===== config.mk =====
export PLATFORM = asap7
export DESIGN_NAME = sliding_bloom_row_ager
export DESIGN_NICKNAME = d
export VERILOG_FILES = /design/src/rtl/sliding_bloom_row_ager.sv
export SDC_FILE = /design/constraint.sdc
export NUM_CORES = 1
export LEC_CHECK = 0
export BUFFER_PORTS_ARGS = -buffer_cell BUFx4_ASAP7_75t_R
export CAP_MARGIN = 15
export CORE_AREA = 1 1 20.4 20.6
export CORNER = WC
export CTS_CLUSTER_SIZE = 30
export DETAILED_ROUTE_END_ITERATION = 10
export DIE_AREA = 0 0 21.4 21.6
export PLACE_DENSITY_LB_ADDON = 0.2
export SLEW_MARGIN = 20
export SYNTH_ARGS = -nofsm -noshare
export SYNTH_HDL_FRONTEND = slang
export SYNTH_SLANG_ARGS = --single-unit

===== constraint.sdc =====
# times in ps, capacitances in fF
create_clock -name clk -period 2010 [get_ports clk]
set_input_delay 100.5 -clock clk [delete_from_list [all_inputs] [get_ports clk]]
set_output_delay 100.5 -clock clk [all_outputs]
set_load 1 [all_outputs]

===== src/rtl/sliding_bloom_row_ager.sv =====
// Two-stage row ager for the time-windowed Bloom filter: S1 derives the bucket shift from the
// time stamps, S2 ages/increments the row and totals its counters. Valid/ready on both sides.
module sliding_bloom_row_ager #(
   parameter int NUM_BUCKETS = 14,
   parameter int BUCKET_SZ   = 4,
   parameter int LOOP_W      = 12,
   parameter int BUCKET_W    = $clog2(NUM_BUCKETS),
   parameter int DATA_WIDTH  = NUM_BUCKETS*BUCKET_SZ + BUCKET_W + LOOP_W,
   parameter int CNT_W       = BUCKET_SZ + $clog2(NUM_BUCKETS+1)
) (
   input  logic                  clk,
   input  logic                  reset,
   input  logic                  in_valid,
   output logic                  in_ready,
   input  logic [DATA_WIDTH-1:0] in_data,
   input  logic                  in_incr,
   input  logic [BUCKET_W-1:0]   cur_bucket,
   input  logic [LOOP_W-1:0]     cur_loop,
   output logic                  out_valid,
   input  logic                  out_ready,
   output logic [DATA_WIDTH-1:0] out_data,
   output logic [CNT_W-1:0]      out_count,
   output logic                  out_stale,
   output logic                  out_sat
);

   localparam int BLOOM_W = NUM_BUCKETS*BUCKET_SZ;
   localparam int SH_W    = $clog2(NUM_BUCKETS+1);
   localparam int SHAMT_W = $clog2(BLOOM_W+1);

   localparam logic [BUCKET_W:0]   NB_B      = (BUCKET_W+1)'(NUM_BUCKETS);
   localparam logic [BUCKET_W+1:0] NB_W      = (BUCKET_W+2)'(NUM_BUCKETS);
   localparam logic [SH_W-1:0]     NB_SH     = SH_W'(NUM_BUCKETS);
   localparam logic [LOOP_W-1:0]   LOOP_ZERO = {LOOP_W{1'b0}};
   localparam logic [LOOP_W-1:0]   LOOP_ONE  = LOOP_W'(1);
   localparam logic [BUCKET_SZ-1:0] CNT_MAX  = {BUCKET_SZ{1'b1}};
   localparam logic [BUCKET_SZ-1:0] CNT_ONE  = BUCKET_SZ'(1);

   // ---------------------------------------------------------------- handshake
   logic s1_v_q;
   logic out_v_q;
   logic s2_adv_s;
   logic s1_adv_s;

   assign s2_adv_s = !out_v_q || out_ready;
   assign s1_adv_s = !s1_v_q || s2_adv_s;
   assign in_ready = s1_adv_s;

   // ---------------------------------------------------------------- stage 1
   logic [BLOOM_W-1:0]  in_bloom_s;
   logic [BUCKET_W-1:0] in_bucket_s;
   logic [LOOP_W-1:0]   in_loop_s;
   logic [LOOP_W-1:0]   dloop_s;
   logic [BUCKET_W+1:0] wrap_sh_s;
   logic [SH_W-1:0]     s1_sh_d;
   logic                s1_stale_d;

   assign {in_bloom_s, in_bucket_s, in_loop_s} = in_data;
   assign dloop_s   = cur_loop - in_loop_s;
   // Shift when the row was written one loop earlier: remaining buckets of that loop plus elapsed ones.
   assign wrap_sh_s = NB_W - {2'b00, in_bucket_s} + {2'b00, cur_bucket};

   // Shift count and stale classification from the row stamp versus current time.
   always_comb begin
      s1_sh_d    = {SH_W{1'b0}};
      s1_stale_d = 1'b0;
      if (({1'b0, cur_bucket} >= NB_B) || ({1'b0, in_bucket_s} >= NB_B)) begin
         s1_stale_d = 1'b1;
      end else if (dloop_s == LOOP_ZERO) begin
         if (cur_bucket >= in_bucket_s) begin
            s1_sh_d = SH_W'(cur_bucket - in_bucket_s);
         end else begin
            s1_stale_d = 1'b1;
         end
      end else if (dloop_s == LOOP_ONE) begin
         if (wrap_sh_s >= NB_W) begin
            s1_sh_d = NB_SH;
         end else begin
            s1_sh_d = SH_W'(wrap_sh_s);
         end
      end else if (!dloop_s[LOOP_W-1]) begin
         s1_sh_d = NB_SH;
      end else begin
         s1_stale_d = 1'b1;
      end
   end

   logic [DATA_WIDTH-1:0] s1_data_q;
   logic [BUCKET_W-1:0]   s1_bucket_q;
   logic [LOOP_W-1:0]     s1_loop_q;
   logic                  s1_incr_q;
   logic [SH_W-1:0]       s1_sh_q;
   logic                  s1_stale_q;

   // Stage 1 register: captures the accepted request and its precomputed shift.
   always_ff @(posedge clk or negedge reset) begin
      if (!reset) begin
         s1_v_q      <= 1'b0;
         s1_data_q   <= {DATA_WIDTH{1'b0}};
         s1_bucket_q <= {BUCKET_W{1'b0}};
         s1_loop_q   <= {LOOP_W{1'b0}};
         s1_incr_q   <= 1'b0;
         s1_sh_q     <= {SH_W{1'b0}};
         s1_stale_q  <= 1'b0;
      end else if (s1_adv_s) begin
         s1_v_q <= in_valid;
         if (in_valid) begin
            s1_data_q   <= in_data;
            s1_bucket_q <= cur_bucket;
            s1_loop_q   <= cur_loop;
            s1_incr_q   <= in_incr;
            s1_sh_q     <= s1_sh_d;
            s1_stale_q  <= s1_stale_d;
         end
      end
   end

   // ---------------------------------------------------------------- stage 2
   logic [BLOOM_W-1:0]    s1_bloom_s;
   logic [SHAMT_W-1:0]    shamt_s;
   logic [BLOOM_W-1:0]    aged_s;
   logic [BUCKET_SZ-1:0]  newest_s;
   logic [BLOOM_W-1:0]    bloom_fin_s;
   logic                  out_sat_d;
   logic [DATA_WIDTH-1:0] out_data_d;
   logic [CNT_W-1:0]      out_count_d;

   assign s1_bloom_s = s1_data_q[DATA_WIDTH-1 -: BLOOM_W];
   // A shift of NUM_BUCKETS moves every counter out, leaving an all-zero row.
   assign shamt_s    = SHAMT_W'(s1_sh_q) * SHAMT_W'(BUCKET_SZ);
   assign aged_s     = s1_bloom_s >> shamt_s;
   assign newest_s   = aged_s[BLOOM_W-1 -: BUCKET_SZ];

   // Saturating increment of the newest counter; stale rows pass through untouched.
   always_comb begin
      bloom_fin_s = aged_s;
      out_sat_d   = 1'b0;
      if (s1_stale_q) begin
         bloom_fin_s = s1_bloom_s;
      end else if (s1_incr_q) begin
         if (newest_s == CNT_MAX) begin
            out_sat_d = 1'b1;
         end else begin
            bloom_fin_s[BLOOM_W-1 -: BUCKET_SZ] = newest_s + CNT_ONE;
         end
      end else begin
         bloom_fin_s = aged_s;
      end
   end

   // Row total over the final counters.
   always_comb begin
      out_count_d = {CNT_W{1'b0}};
      for (int i = 0; i < NUM_BUCKETS; i++) begin
         out_count_d = out_count_d + CNT_W'(bloom_fin_s[i*BUCKET_SZ +: BUCKET_SZ]);
      end
   end

   // Output word: restamped aged row, or the original row when stale.
   always_comb begin
      if (s1_stale_q) begin
         out_data_d = s1_data_q;
      end else begin
         out_data_d = {bloom_fin_s, s1_bucket_q, s1_loop_q};
      end
   end

   logic [DATA_WIDTH-1:0] out_data_q;
   logic [CNT_W-1:0]      out_count_q;
   logic                  out_stale_q;
   logic                  out_sat_q;

   // Stage 2 register: result word, held while downstream stalls.
   always_ff @(posedge clk or negedge reset) begin
      if (!reset) begin
         out_v_q     <= 1'b0;
         out_data_q  <= {DATA_WIDTH{1'b0}};
         out_count_q <= {CNT_W{1'b0}};
         out_stale_q <= 1'b0;
         out_sat_q   <= 1'b0;
      end else if (s2_adv_s) begin
         out_v_q <= s1_v_q;
         if (s1_v_q) begin
            out_data_q  <= out_data_d;
            out_count_q <= out_count_d;
            out_stale_q <= s1_stale_q;
            out_sat_q   <= out_sat_d;
         end
      end
   end

   assign out_valid = out_v_q;
   assign out_data  = out_data_q;
   assign out_count = out_count_q;
   assign out_stale = out_stale_q;
   assign out_sat   = out_sat_q;

endmodule

==> key figures, run 1 <==
Run status
  • Status: finished, final reports clean

STA
  • Fin crit period: 1693 ps
  • Final setup viols: 0
  • Fin. Hold Viols: 0
  • Worst slew pin tran: 251 ps
  • Slew headroom: 21.6%
  • Max Fclk: 0.591 GHz
  • RSZ-0062 raised after global routing: false
  • Total negative slack: 0 ps
  • Max-slew violation count: 0
  • Final cycle utilization of the critical path: 84.2%
  • Clk_skew: 9.37 ps

Layout
  • Diode count: 0
  • Commonest non-fill, non-tap cells in the layout: INVx1, AO21x1, DFFASRHQNx1, TIEHIx1, BUFx4
  • Final #Nets: 1874
  • Share of cells above drive strength 1: 31.5%
  • Area Overhead vs Synth: 16.5%
  • Most common cell after layout, fill and taps aside: INVx1

Clocking
  • Total CTS buffers: 17
  • Worst-Skew Late Latency: 135 ps
  • Root Buffer: BUFx4
  • CTS tree: built
  • Post-CTS Setup Inserts: 0
  • H-tree depth: 4
  • CTS max path bufs: 2
  • Clock-pin slew on the worst setup and hold paths: 29 ps
  • Resize count post-CTS: 0
  • CTS Hold Bufs: 2
  • Clock sink count: 178

Yosys
  • Cells after Synth: 1439
  • Post-synthesis register bit count: 178
  • Synth warnings: 1
  • Yosys cell types: 35
  • Xor/xnor cell area share of the yosys netlist: 2.35%
  • Largest family of logic cells by synthesized area: compound AO/OA/AOI/OAI gates
  • Compound-Gate Fraction of Synth Area: 27.4%
  • Mapped Area: 184 um^2
  • Syn_area_per_cell: 0.128 um^2
  • Fraction of registers with async set or reset after synthesis: 100%
  • Adder-cell share of the synthesized area: 6.79%
  • Post-synthesis sequential area ratio: 36.6%
  • Simple-Gate Fraction of Synth Area: 16.4%
  • Top FF cell, synth: DFFASRHQNx1

Worst setup path
  • CP Max Fanout: 54
  • R2R Setup Slk: 317 ps
  • CP required: 2112 ps
  • Arr. time, crit path: 1795 ps
  • CP bufs+invs: 3
  • Delay-heaviest family, CP: adder cells
  • Crit path largest cell delay: 183 ps
  • Startpoint class of the critical path: flip-flop
  • Reg2reg path depth: 25
  • Critical path's most frequent cell: FAx1
  • CP Class: reg -> reg
  • Slowest-stage cell, CP: DFFASRHQNx1
  • CP Capture Type: flip-flop
  • Levels on crit path: 25

Floorplanning
  • Starting Density: 49.1%
  • Placement row count: 72
  • Die area: 462 um^2
  • Die Height: 21.6 um
  • # IOs: 177
  • Chip width: 21.4 um
  • Core Box Area: 376 um^2

GRT
  • Total grt overflow: 0
  • Vias in the first global route: 12400
  • Largest net degree at the start of global routing: 78
  • Global router's overall resource usage: 12.1%
  • First-pass GRT wire length: 6940 um

Detailed routing
  • Initial drt markers: 465
  • Remaining antenna violation count: 0
  • Avg Vias per Cell: 7.57
  • DR pass1 iterations: 4
  • Routed WL: 4620 um
  • DRC: 0
  • WL per Instance: 2.45 um
  • Vias after detailed routing: 14300

Flow run
  • Maximum Capacitance Violations: 0

Hold path
  • Tightest Hold Check Type: in -> reg
  • Hold Path Depth: 2

Placed design
  • DP HPWL: 3460 um
  • GPL Wtd Cong: 0.610
  • Port bufs: 176
## worst reg2reg max path: cells and delay by family (launching register included)
kind / cells / stage delay [ps]
adder cells (fa/ha/maj): 6 / 553
AND/OR/NAND/NOR: 10 / 440
AO/OA/AOI/OAI: 4 / 189
buffers and inverters: 3 / 187
flip-flops: 1 / 183
XOR/XNOR: 2 / 109
## path summary, 6_finish.rpt
kind | start | end
max in group asynchronous | reset | s1_data_q[47]$_DFFE_PN0P_
hold / removal | in_data[1] | s1_data_q[1]$_DFFE_PN0P_
hold reg to reg | out_data[18]$_DFFE_PN0P_ | out_data[18]$_DFFE_PN0P_
setup / recovery | s1_sh_q[1]$_DFFE_PN0P_ | out_count[4]$_DFFE_PN0P_
min in group asynchronous | reset | out_data[36]$_DFFE_PN0P_
setup reg to reg | s1_sh_q[1]$_DFFE_PN0P_ | out_count[4]$_DFFE_PN0P_
## cell usage after synthesis, types with 14 or more instances
library cell    n  area share [%]
INVx1         232             5.5
AND3x1         78             3.7
XNOR2x2        16             1.4
FAx1           53             5.9
BUFx2         113             4.5
OR3x1          39             1.8
OA211x2       108             6.8
OAI21x1        15            0.95
NAND2x1       113             5.4
DFFASRHQNx1   178              37
NOR2x1         40             1.9
AND2x2         45             2.1
AO21x1        181             8.6
AOI22x1        14             1.1
AOI21x1        21             1.3
OA21x2         88             4.9
## sequential cells by signal, summed over array words and instances, names as in the netlist, 4 cells and up
register / cells
out_data: 72
s1_sh_q: 4
s1_bucket_q: 4
s1_loop_q: 12
out_count: 8
s1_data_q: 72
## metrics by stage
stage               cell area (um^2)  hold slack (ps)  util, %  std cells  setup slack [ps]
floorplan                        192             72.3        -       1616               562
global placement                 207             84.3     55.1       1833               346
detailed placement               207             86.3     55.1       1833               329
CTS                              213             2.04     56.8       1867               324
global route                     215            0.336     57.2       1885               245
finish                           215             10.5     57.2       1885               317
## metal layers
metal	share of wire [%]	vias to the layer above	wire (um)	track usage, %
M7	0.022	-	1	0.0370
M6	0	2	0	0
M5	3.9	6	181	3.30
M4	13	148	588	4.20
M3	46	1099	2140	22.9
M2	37	7907	1710	29.2
M1	-	5103	-	-
## layout make-up
type	count	area, um^2
sequential	178	67.5
tie	178	7.79
timing repair buffer	212	21.2
multi-input combinational	909	97.7
tap	144	4.20
inverter	232	10.2
clock buffer	17	3.37
fill	2130	161
clock inverter	15	2.92
## kinds of logic after synthesis
kind of cell,Yosys count
flops,178
other cells,1
buf+inv,351
xor+xnor,27
simple gates,340
compound gates,476
fa+ha+maj,66
Power of run 1 is left out: the tool's default activity adds up to more than one toggle a clock period on the data nets, which glitch-free logic cannot reach.
==> run 2: changes to the inputs <==
Clock period 2010 ps to 1620 ps, I/O delays scaled along.
==> run 2 against run 1 <==
  * Wire length increased by 0.30%
  * Register-to-register slack got worse by 220 ps
  * Via count increased by 1.0%
  * Critical path depth stayed put
  * Worst setup slack worse by 220 ps
  * Non-clock buffer count rose by 51
  * Flip-flop and latch count is the same
  * Fmax up 11%
  * Utilization rose by 0.93 points
  * Die area is the same
  * Worst hold slack worse by 0.79 ps
  * Global-route usage about the same
==> key figures, run 2 (synthesis gave the netlist of run 1 again) <==
Detailed routing
  • Length of routed wiring on M2: 1730 um (was 1710 um)
  • WL M3: 2210 um (was 2140 um)
  • WL per Instance: 2.39 um (was 2.45 um)
  • Initial drt markers: 456 (was 465)
  • DRC: 0 (unchanged)
  • Vias after detailed routing: 14400 (was 14300)
  • Remaining antenna violation count: 0 (unchanged)
  • Avg Vias per Cell: 7.44 (was 7.57)
  • WL M4: 563 um (was 588 um)
  • DR pass1 iterations: 4 (unchanged)
  • Routed WL: 4630 um (was 4620 um)

Clocking
  • Worst-Skew Late Latency: 135 ps (about the same)
  • Clock-pin slew on the worst setup and hold paths: 27 ps (was 29 ps)
  • CTS Hold Bufs: 41 (was 2)
  • Clock sink count: 178 (unchanged)
  • CTS tree: built (unchanged)
  • CTS max path bufs: 2 (unchanged)
  • H-tree depth: 4 (unchanged)
  • Post-CTS Setup Inserts: 0 (unchanged)
  • Total CTS buffers: 17 (unchanged)
  • Root Buffer: BUFx4 (unchanged)

STA
  • Worst slew pin tran: 240 ps (was 251 ps)
  • Total negative slack: 0 ps (unchanged)
  • Max-slew violation count: 0 (unchanged)
  • RSZ-0062 raised after global routing: false (unchanged)
  • Max Fclk: 0.656 GHz (was 0.591 GHz)
  • Slew headroom: 24.9% (was 21.6%)
  • Fin crit period: 1524 ps (was 1693 ps)
  • Final cycle utilization of the critical path: 94.1% (was 84.2%)
  • Final setup viols: 0 (unchanged)
  • Fin. Hold Viols: 0 (unchanged)
  • Clk_skew: 10.6 ps (was 9.37 ps)

Layout
  • Commonest non-fill, non-tap cells in the layout: INVx1, AO21x1, DFFASRHQNx1, TIEHIx1, BUFx4 (unchanged)
  • Share of cells above drive strength 1: 33.5% (was 31.5%)
  • Final #Nets: 1925 (was 1874)
  • Area Overhead vs Synth: 18.4% (was 16.5%)
  • Diode count: 0 (unchanged)
  • Most common cell after layout, fill and taps aside: INVx1 (unchanged)

Floorplanning
  • Die Height: 21.6 um (unchanged)
  • Starting Density: 49.1% (unchanged)
  • Core Box Area: 376 um^2 (unchanged)
  • # IOs: 177 (unchanged)
  • Die area: 462 um^2 (unchanged)
  • Placement row count: 72 (unchanged)
  • Chip width: 21.4 um (unchanged)

Run status
  • Status: finished, final reports clean (unchanged)

GRT
  • First-pass GRT wire length: 6970 um (was 6940 um)
  • Largest net degree at the start of global routing: 91 (was 78)
  • Vias in the first global route: 12500 (was 12400)
  • Total grt overflow: 0 (unchanged)
  • Global router's overall resource usage: 12.1% (about the same)

Worst setup path
  • Arr. time, crit path: 1624 ps (was 1795 ps)
  • Startpoint class of the critical path: flip-flop (unchanged)
  • Reg2reg path depth: 25 (unchanged)
  • CP Class: reg -> reg (unchanged)
  • FF-to-FF Start: s1_sh_q[0]$_DFFE_PN0P_ (was s1_sh_q[1]$_DFFE_PN0P_)
  • CP Capture Type: flip-flop (unchanged)
  • CP Max Fanout: 45 (was 54)
  • CP startpoint: s1_sh_q[0]$_DFFE_PN0P_ (was s1_sh_q[1]$_DFFE_PN0P_)
  • CP required: 1721 ps (was 2112 ps)

Hold path
  • Hold Path Depth: 3 (was 2)
  • Tightest Hold Check Type: in -> reg (unchanged)
  • Hold Crit Start: in_data[63] (was in_data[1])

Placed design
  • GPL Wtd Cong: 0.647 (was 0.610)
  • DP HPWL: 3470 um (was 3460 um)
  • Port bufs: 176 (unchanged)

Flow run
  • Maximum Capacitance Violations: 0 (unchanged)
==> run 2: cell count changes in the layout (fill, tap and decap cells not counted), moves of 2 or more <==
cell and delta:
BUFx2 +49, CKINVDCx5p33 -2, INVx6 -3, INVx3 +2
BUFx16f +2
==> run 2: per-stage QoR <==
| step | hold WS (ps) | instances | setup slack, ps | area (um^2) | utilization (%) |
|---|---|---|---|---|---|
| CTS | 0.0901 | 1909 | 105 | 216 | 57.5 |
| detailed placement | 84.2 | 1836 | 110 | 207 | 55.1 |
| global route | 0.0433 | 1936 | 40.7 | 218 | 58.1 |
| floorplan | 52.8 | 1616 | 172 | 192 | - |
| global placement | 84.4 | 1836 | 121 | 207 | 55.1 |
| finish | 9.67 | 1936 | 96.2 | 218 | 58.1 |
==> run 2: critical path, stage by stage, from the launching register on <==
cell and delay, ps:
DFFASRHQNx1 100, INVx2 78, OA211x2 110, OR3x1 49
OA211x2 56, OR3x1 46, OA21x2 33, FAx1 95
FAx1 140, FAx1 93, INVx1 35, FAx1 63
BUFx2 44, AND2x2 39, NAND2x1 16, AND5x1 69
AND3x1 60, NOR2x1 32, AND3x1 33, FAx1 39
INVx1 30, FAx1 47, XNOR2x2 68, XNOR2x2 41
NAND2x1 15, OA21x2 39
==> run 2: path summary, 6_finish.rpt <==
| path | slack [ps] | endpoint |
|---|---|---|
| min in group asynchronous | 21 | s1_data_q[50]$_DFFE_PN0P_ |
| worst max register to register | 96 | out_count[4]$_DFFE_PN0P_ |
| worst max-delay path | 96 | out_count[4]$_DFFE_PN0P_ |
| worst min-delay path | 10 | s1_data_q[63]$_DFFE_PN0P_ |
| worst min register to register | 84 | out_data[16]$_DFFE_PN0P_ |
| max in group asynchronous | 1310 | s1_data_q[38]$_DFFE_PN0P_ |
==> run 2: area by class of cell <==
type,instances,area (um^2)
Multi-Input combinational cell,909,97.7
Sequential cell,178,67.5
Clock buffer,18,3.57
Fill cell,2087,157
Timing Repair Buffer,263,25.3
Inverter,232,10.2
Tap cell,144,4.20
Clock inverter,14,2.08
Tie cell,178,7.79
==> run 2: routing by layer <==
layer	global-route usage, %	vias up	part of all wire (%)
M3	23.7	1079	48
M2	29.2	7983	37
M4	4.05	136	12
M7	0	-	0
M1	-	5209	-
M6	0	0	0
M5	2.69	2	2.8
Power of run 2 is left out for the same reason.
==> run 3: changes to the inputs <==
Settings changed: CORE_AREA 1 1 20.4 20.6 to 1 1 18.7 18.9, DIE_AREA 0 0 21.4 21.6 to 0 0 19.7 19.9, PLACE_DENSITY from default to 0.93, PLACE_DENSITY_LB_ADDON 0.2 to default.
==> run 3 against run 2 <==
  * Die area down 15%
  * Wire length is 5.3% lower
  * First-iteration DRC count up 25%
  * Clock-buffer cell count increased by 5
  * Via count up 1.4%
  * Worst setup slack worse by 28 ps
  * Sequential share of layout area up 0.37 points
  * Critical endpoint unchanged
==> key figures, run 3 (synthesis gave the netlist of run 1 again) <==
Detailed routing
  • DR pass1 iterations: 5 (was 4)
  • Remaining antenna violation count: 0 (unchanged)
  • Max Used Layer: M6
  • Length of routed wiring on M2: 1320 um (was 1730 um)
  • WL per Instance: 2.33 um (was 2.39 um)
  • WL M4: 762 um (was 563 um)
  • Initial drt markers: 572 (was 456)
  • Routed WL: 4390 um (was 4630 um)
  • WL M3: 2120 um (was 2210 um)
  • Avg Vias per Cell: 7.74 (was 7.44)
  • Vias after detailed routing: 14600 (was 14400)
  • DRC: 0 (unchanged)

Worst setup path
  • Levels on crit path: 25 (unchanged)
  • Arr. time, crit path: 1650 ps (was 1624 ps)
  • Slowest-stage cell, CP: FAx1 (unchanged)
  • CP Capture Type: flip-flop (unchanged)
  • CP bufs+invs: 4 (unchanged)
  • Worst Setup EP: out_count[4]$_DFFE_PN0P_ (unchanged)
  • Startpoint class of the critical path: flip-flop (unchanged)
  • FF-to-FF Start: s1_sh_q[1]$_DFFE_PN0P_ (was s1_sh_q[0]$_DFFE_PN0P_)
  • CP Class: reg -> reg (unchanged)
  • CP startpoint: s1_sh_q[1]$_DFFE_PN0P_ (was s1_sh_q[0]$_DFFE_PN0P_)
  • CP Max Fanout: 93 (was 45)
  • CP required: 1718 ps (was 1721 ps)
  • R2R Setup Slk: 68 ps (was 96 ps)
  • Reg2reg end: out_count[4]$_DFFE_PN0P_ (unchanged)
  • Critical path's most frequent cell: FAx1 (unchanged)
  • Delay-heaviest family, CP: adder cells (unchanged)
  • Crit path largest cell delay: 141 ps (was 140 ps)
  • Reg2reg path depth: 25 (unchanged)

Placed design
  • GPL Wtd Cong: 0.614 (was 0.647)
  • Placed insts: 1822 (was 1836)
  • DP Worst Slack: 94.1 ps (was 110 ps)
  • DP HPWL: 3210 um (was 3470 um)
  • Port bufs: 176 (unchanged)

Layout
  • Most common cell after layout, fill and taps aside: INVx1 (unchanged)
  • Final #Nets: 1889 (was 1925)
  • Share of cells above drive strength 1: 32.1% (was 33.5%)
  • Commonest non-fill, non-tap cells in the layout: INVx1, AO21x1, DFFASRHQNx1, TIEHIx1, BUFx4 (unchanged)
  • Diode count: 0 (unchanged)
  • Final core occ: 68.6% (was 58.1%)
  • Filler Cells Inserted: 1430 (was 2087)
  • Post-route insts no fill: 1887 (was 1936)
  • Area Overhead vs Synth: 17.0% (was 18.4%)
  • Register area: 67.5 um^2 (unchanged)
  • Footprint of the multi-input gates: 97.7 um^2 (unchanged)

Hold path
  • Hold Crit Start: in_data[13] (was in_data[63])
  • Tightest Hold Check Type: in -> reg (unchanged)

STA
  • Fin crit period: 1552 ps (was 1524 ps)
  • Clk_skew: 8.16 ps (was 10.6 ps)
  • Fin. Hold Viols: 0 (unchanged)
  • Total negative slack: 0 ps (unchanged)
  • Max Fclk: 0.644 GHz (was 0.656 GHz)
  • Final setup viols: 0 (unchanged)
  • Slew headroom: 27.7% (was 24.9%)
  • Max-slew violation count: 0 (unchanged)
  • Setup slack after layout: 68.0 ps (was 96.2 ps)
  • RSZ-0062 raised after global routing: false (unchanged)
  • Final cycle utilization of the critical path: 95.8% (was 94.1%)
  • Worst slew pin tran: 231 ps (was 240 ps)

Floorplanning
  • Die area: 392 um^2 (was 462 um^2)
  • Starting Density: 58.6% (was 49.1%)
  • # IOs: 177 (unchanged)
  • Core Box Area: 315 um^2 (was 376 um^2)
  • Chip width: 19.7 um (was 21.4 um)
  • Die Height: 19.9 um (was 21.6 um)
  • Placement row count: 66 (was 72)

Flow run
  • Maximum Capacitance Violations: 0 (unchanged)

GRT
  • Largest net degree at the start of global routing: 94 (was 91)
  • Vias in the first global route: 12800 (was 12500)
  • Total grt overflow: 0 (unchanged)
  • Global router's overall resource usage: 13.4% (was 12.1%)
  • First-pass GRT wire length: 6730 um (was 6970 um)

Clocking
  • Clock sink count: 178 (unchanged)
  • CTS Hold Bufs: 28 (was 41)
  • CTS max path bufs: 2 (unchanged)
  • Worst-Skew Late Latency: 128 ps (was 135 ps)
  • Resize count post-CTS: 0
  • H-tree depth: 4 (unchanged)
  • Total CTS buffers: 17 (unchanged)
  • Post-CTS Setup Inserts: 0 (unchanged)
  • Root Buffer: BUFx4 (unchanged)
  • CTS tree: built (unchanged)
  • Clock-pin slew on the worst setup and hold paths: 26 ps (was 27 ps)

Run status
  • Status: finished, final reports clean (unchanged)
## run 3: worst min-delay path by stage
stage,end,slack (ps),cells past startpoint
after detailed placement,out_data[18]$_DFFE_PN0P_,86,1
after global placement,out_data[18]$_DFFE_PN0P_,85,1
final,s1_data_q[13]$_DFFE_PN0P_,7,2
after global routing,s1_data_q[13]$_DFFE_PN0P_,0.6,2
after CTS,s1_data_q[13]$_DFFE_PN0P_,3,2
after floorplan,out_count[0]$_DFFE_PN0P_,53,0
## run 3: worst register-to-register path: stages (launching register included)
cell         delay [ps]
DFFASRHQNx1          95
BUFx6f               90
NAND2x1              64
OA211x2              65
OR3x1                46
OA211x2              54
OR3x1                46
OA21x2               33
FAx1                 97
FAx1                141
FAx1                 93
INVx1                34
FAx1                109
BUFx2                58
NAND3x1              22
AND5x1               72
AND3x1               60
NOR2x1               31
AND3x1               33
FAx1                 41
INVx1                30
FAx1                 46
XNOR2x2              68
XNOR2x2              41
NAND2x1              17
OA21x2               39
## run 3: per-stage QoR
stage,hold slack [ps],instance area (um^2)
5_1_grt,0.594,216
3_5_place_dp,85.6,207
2_1_floorplan,52.8,192
3_3_place_gp,85.3,207
4_1_cts,2.98,215
6_report,6.73,216
## run 3: area by class of cell
cell class | count | share of cell area [%]
clock buffers | 23 | 2.09
clock inverters | 8 | 0.642
inverters | 232 | 4.74
multi-input cells | 909 | 45.3
flip-flops and latches | 178 | 31.3
well taps | 132 | 1.78
tie cells | 178 | 3.61
repair buffers | 227 | 10.6
## run 3: routing by layer
metal  vias to the layer above  global-route usage (%)
M4                         187                    3.96
M3                        1611                    26.6
M2                        7678                    32.1
M6                           0                       0
M5                           3                    3.39
M7                           -                       0
M1                        5130                       -
Power of run 3 is left out for the same reason.
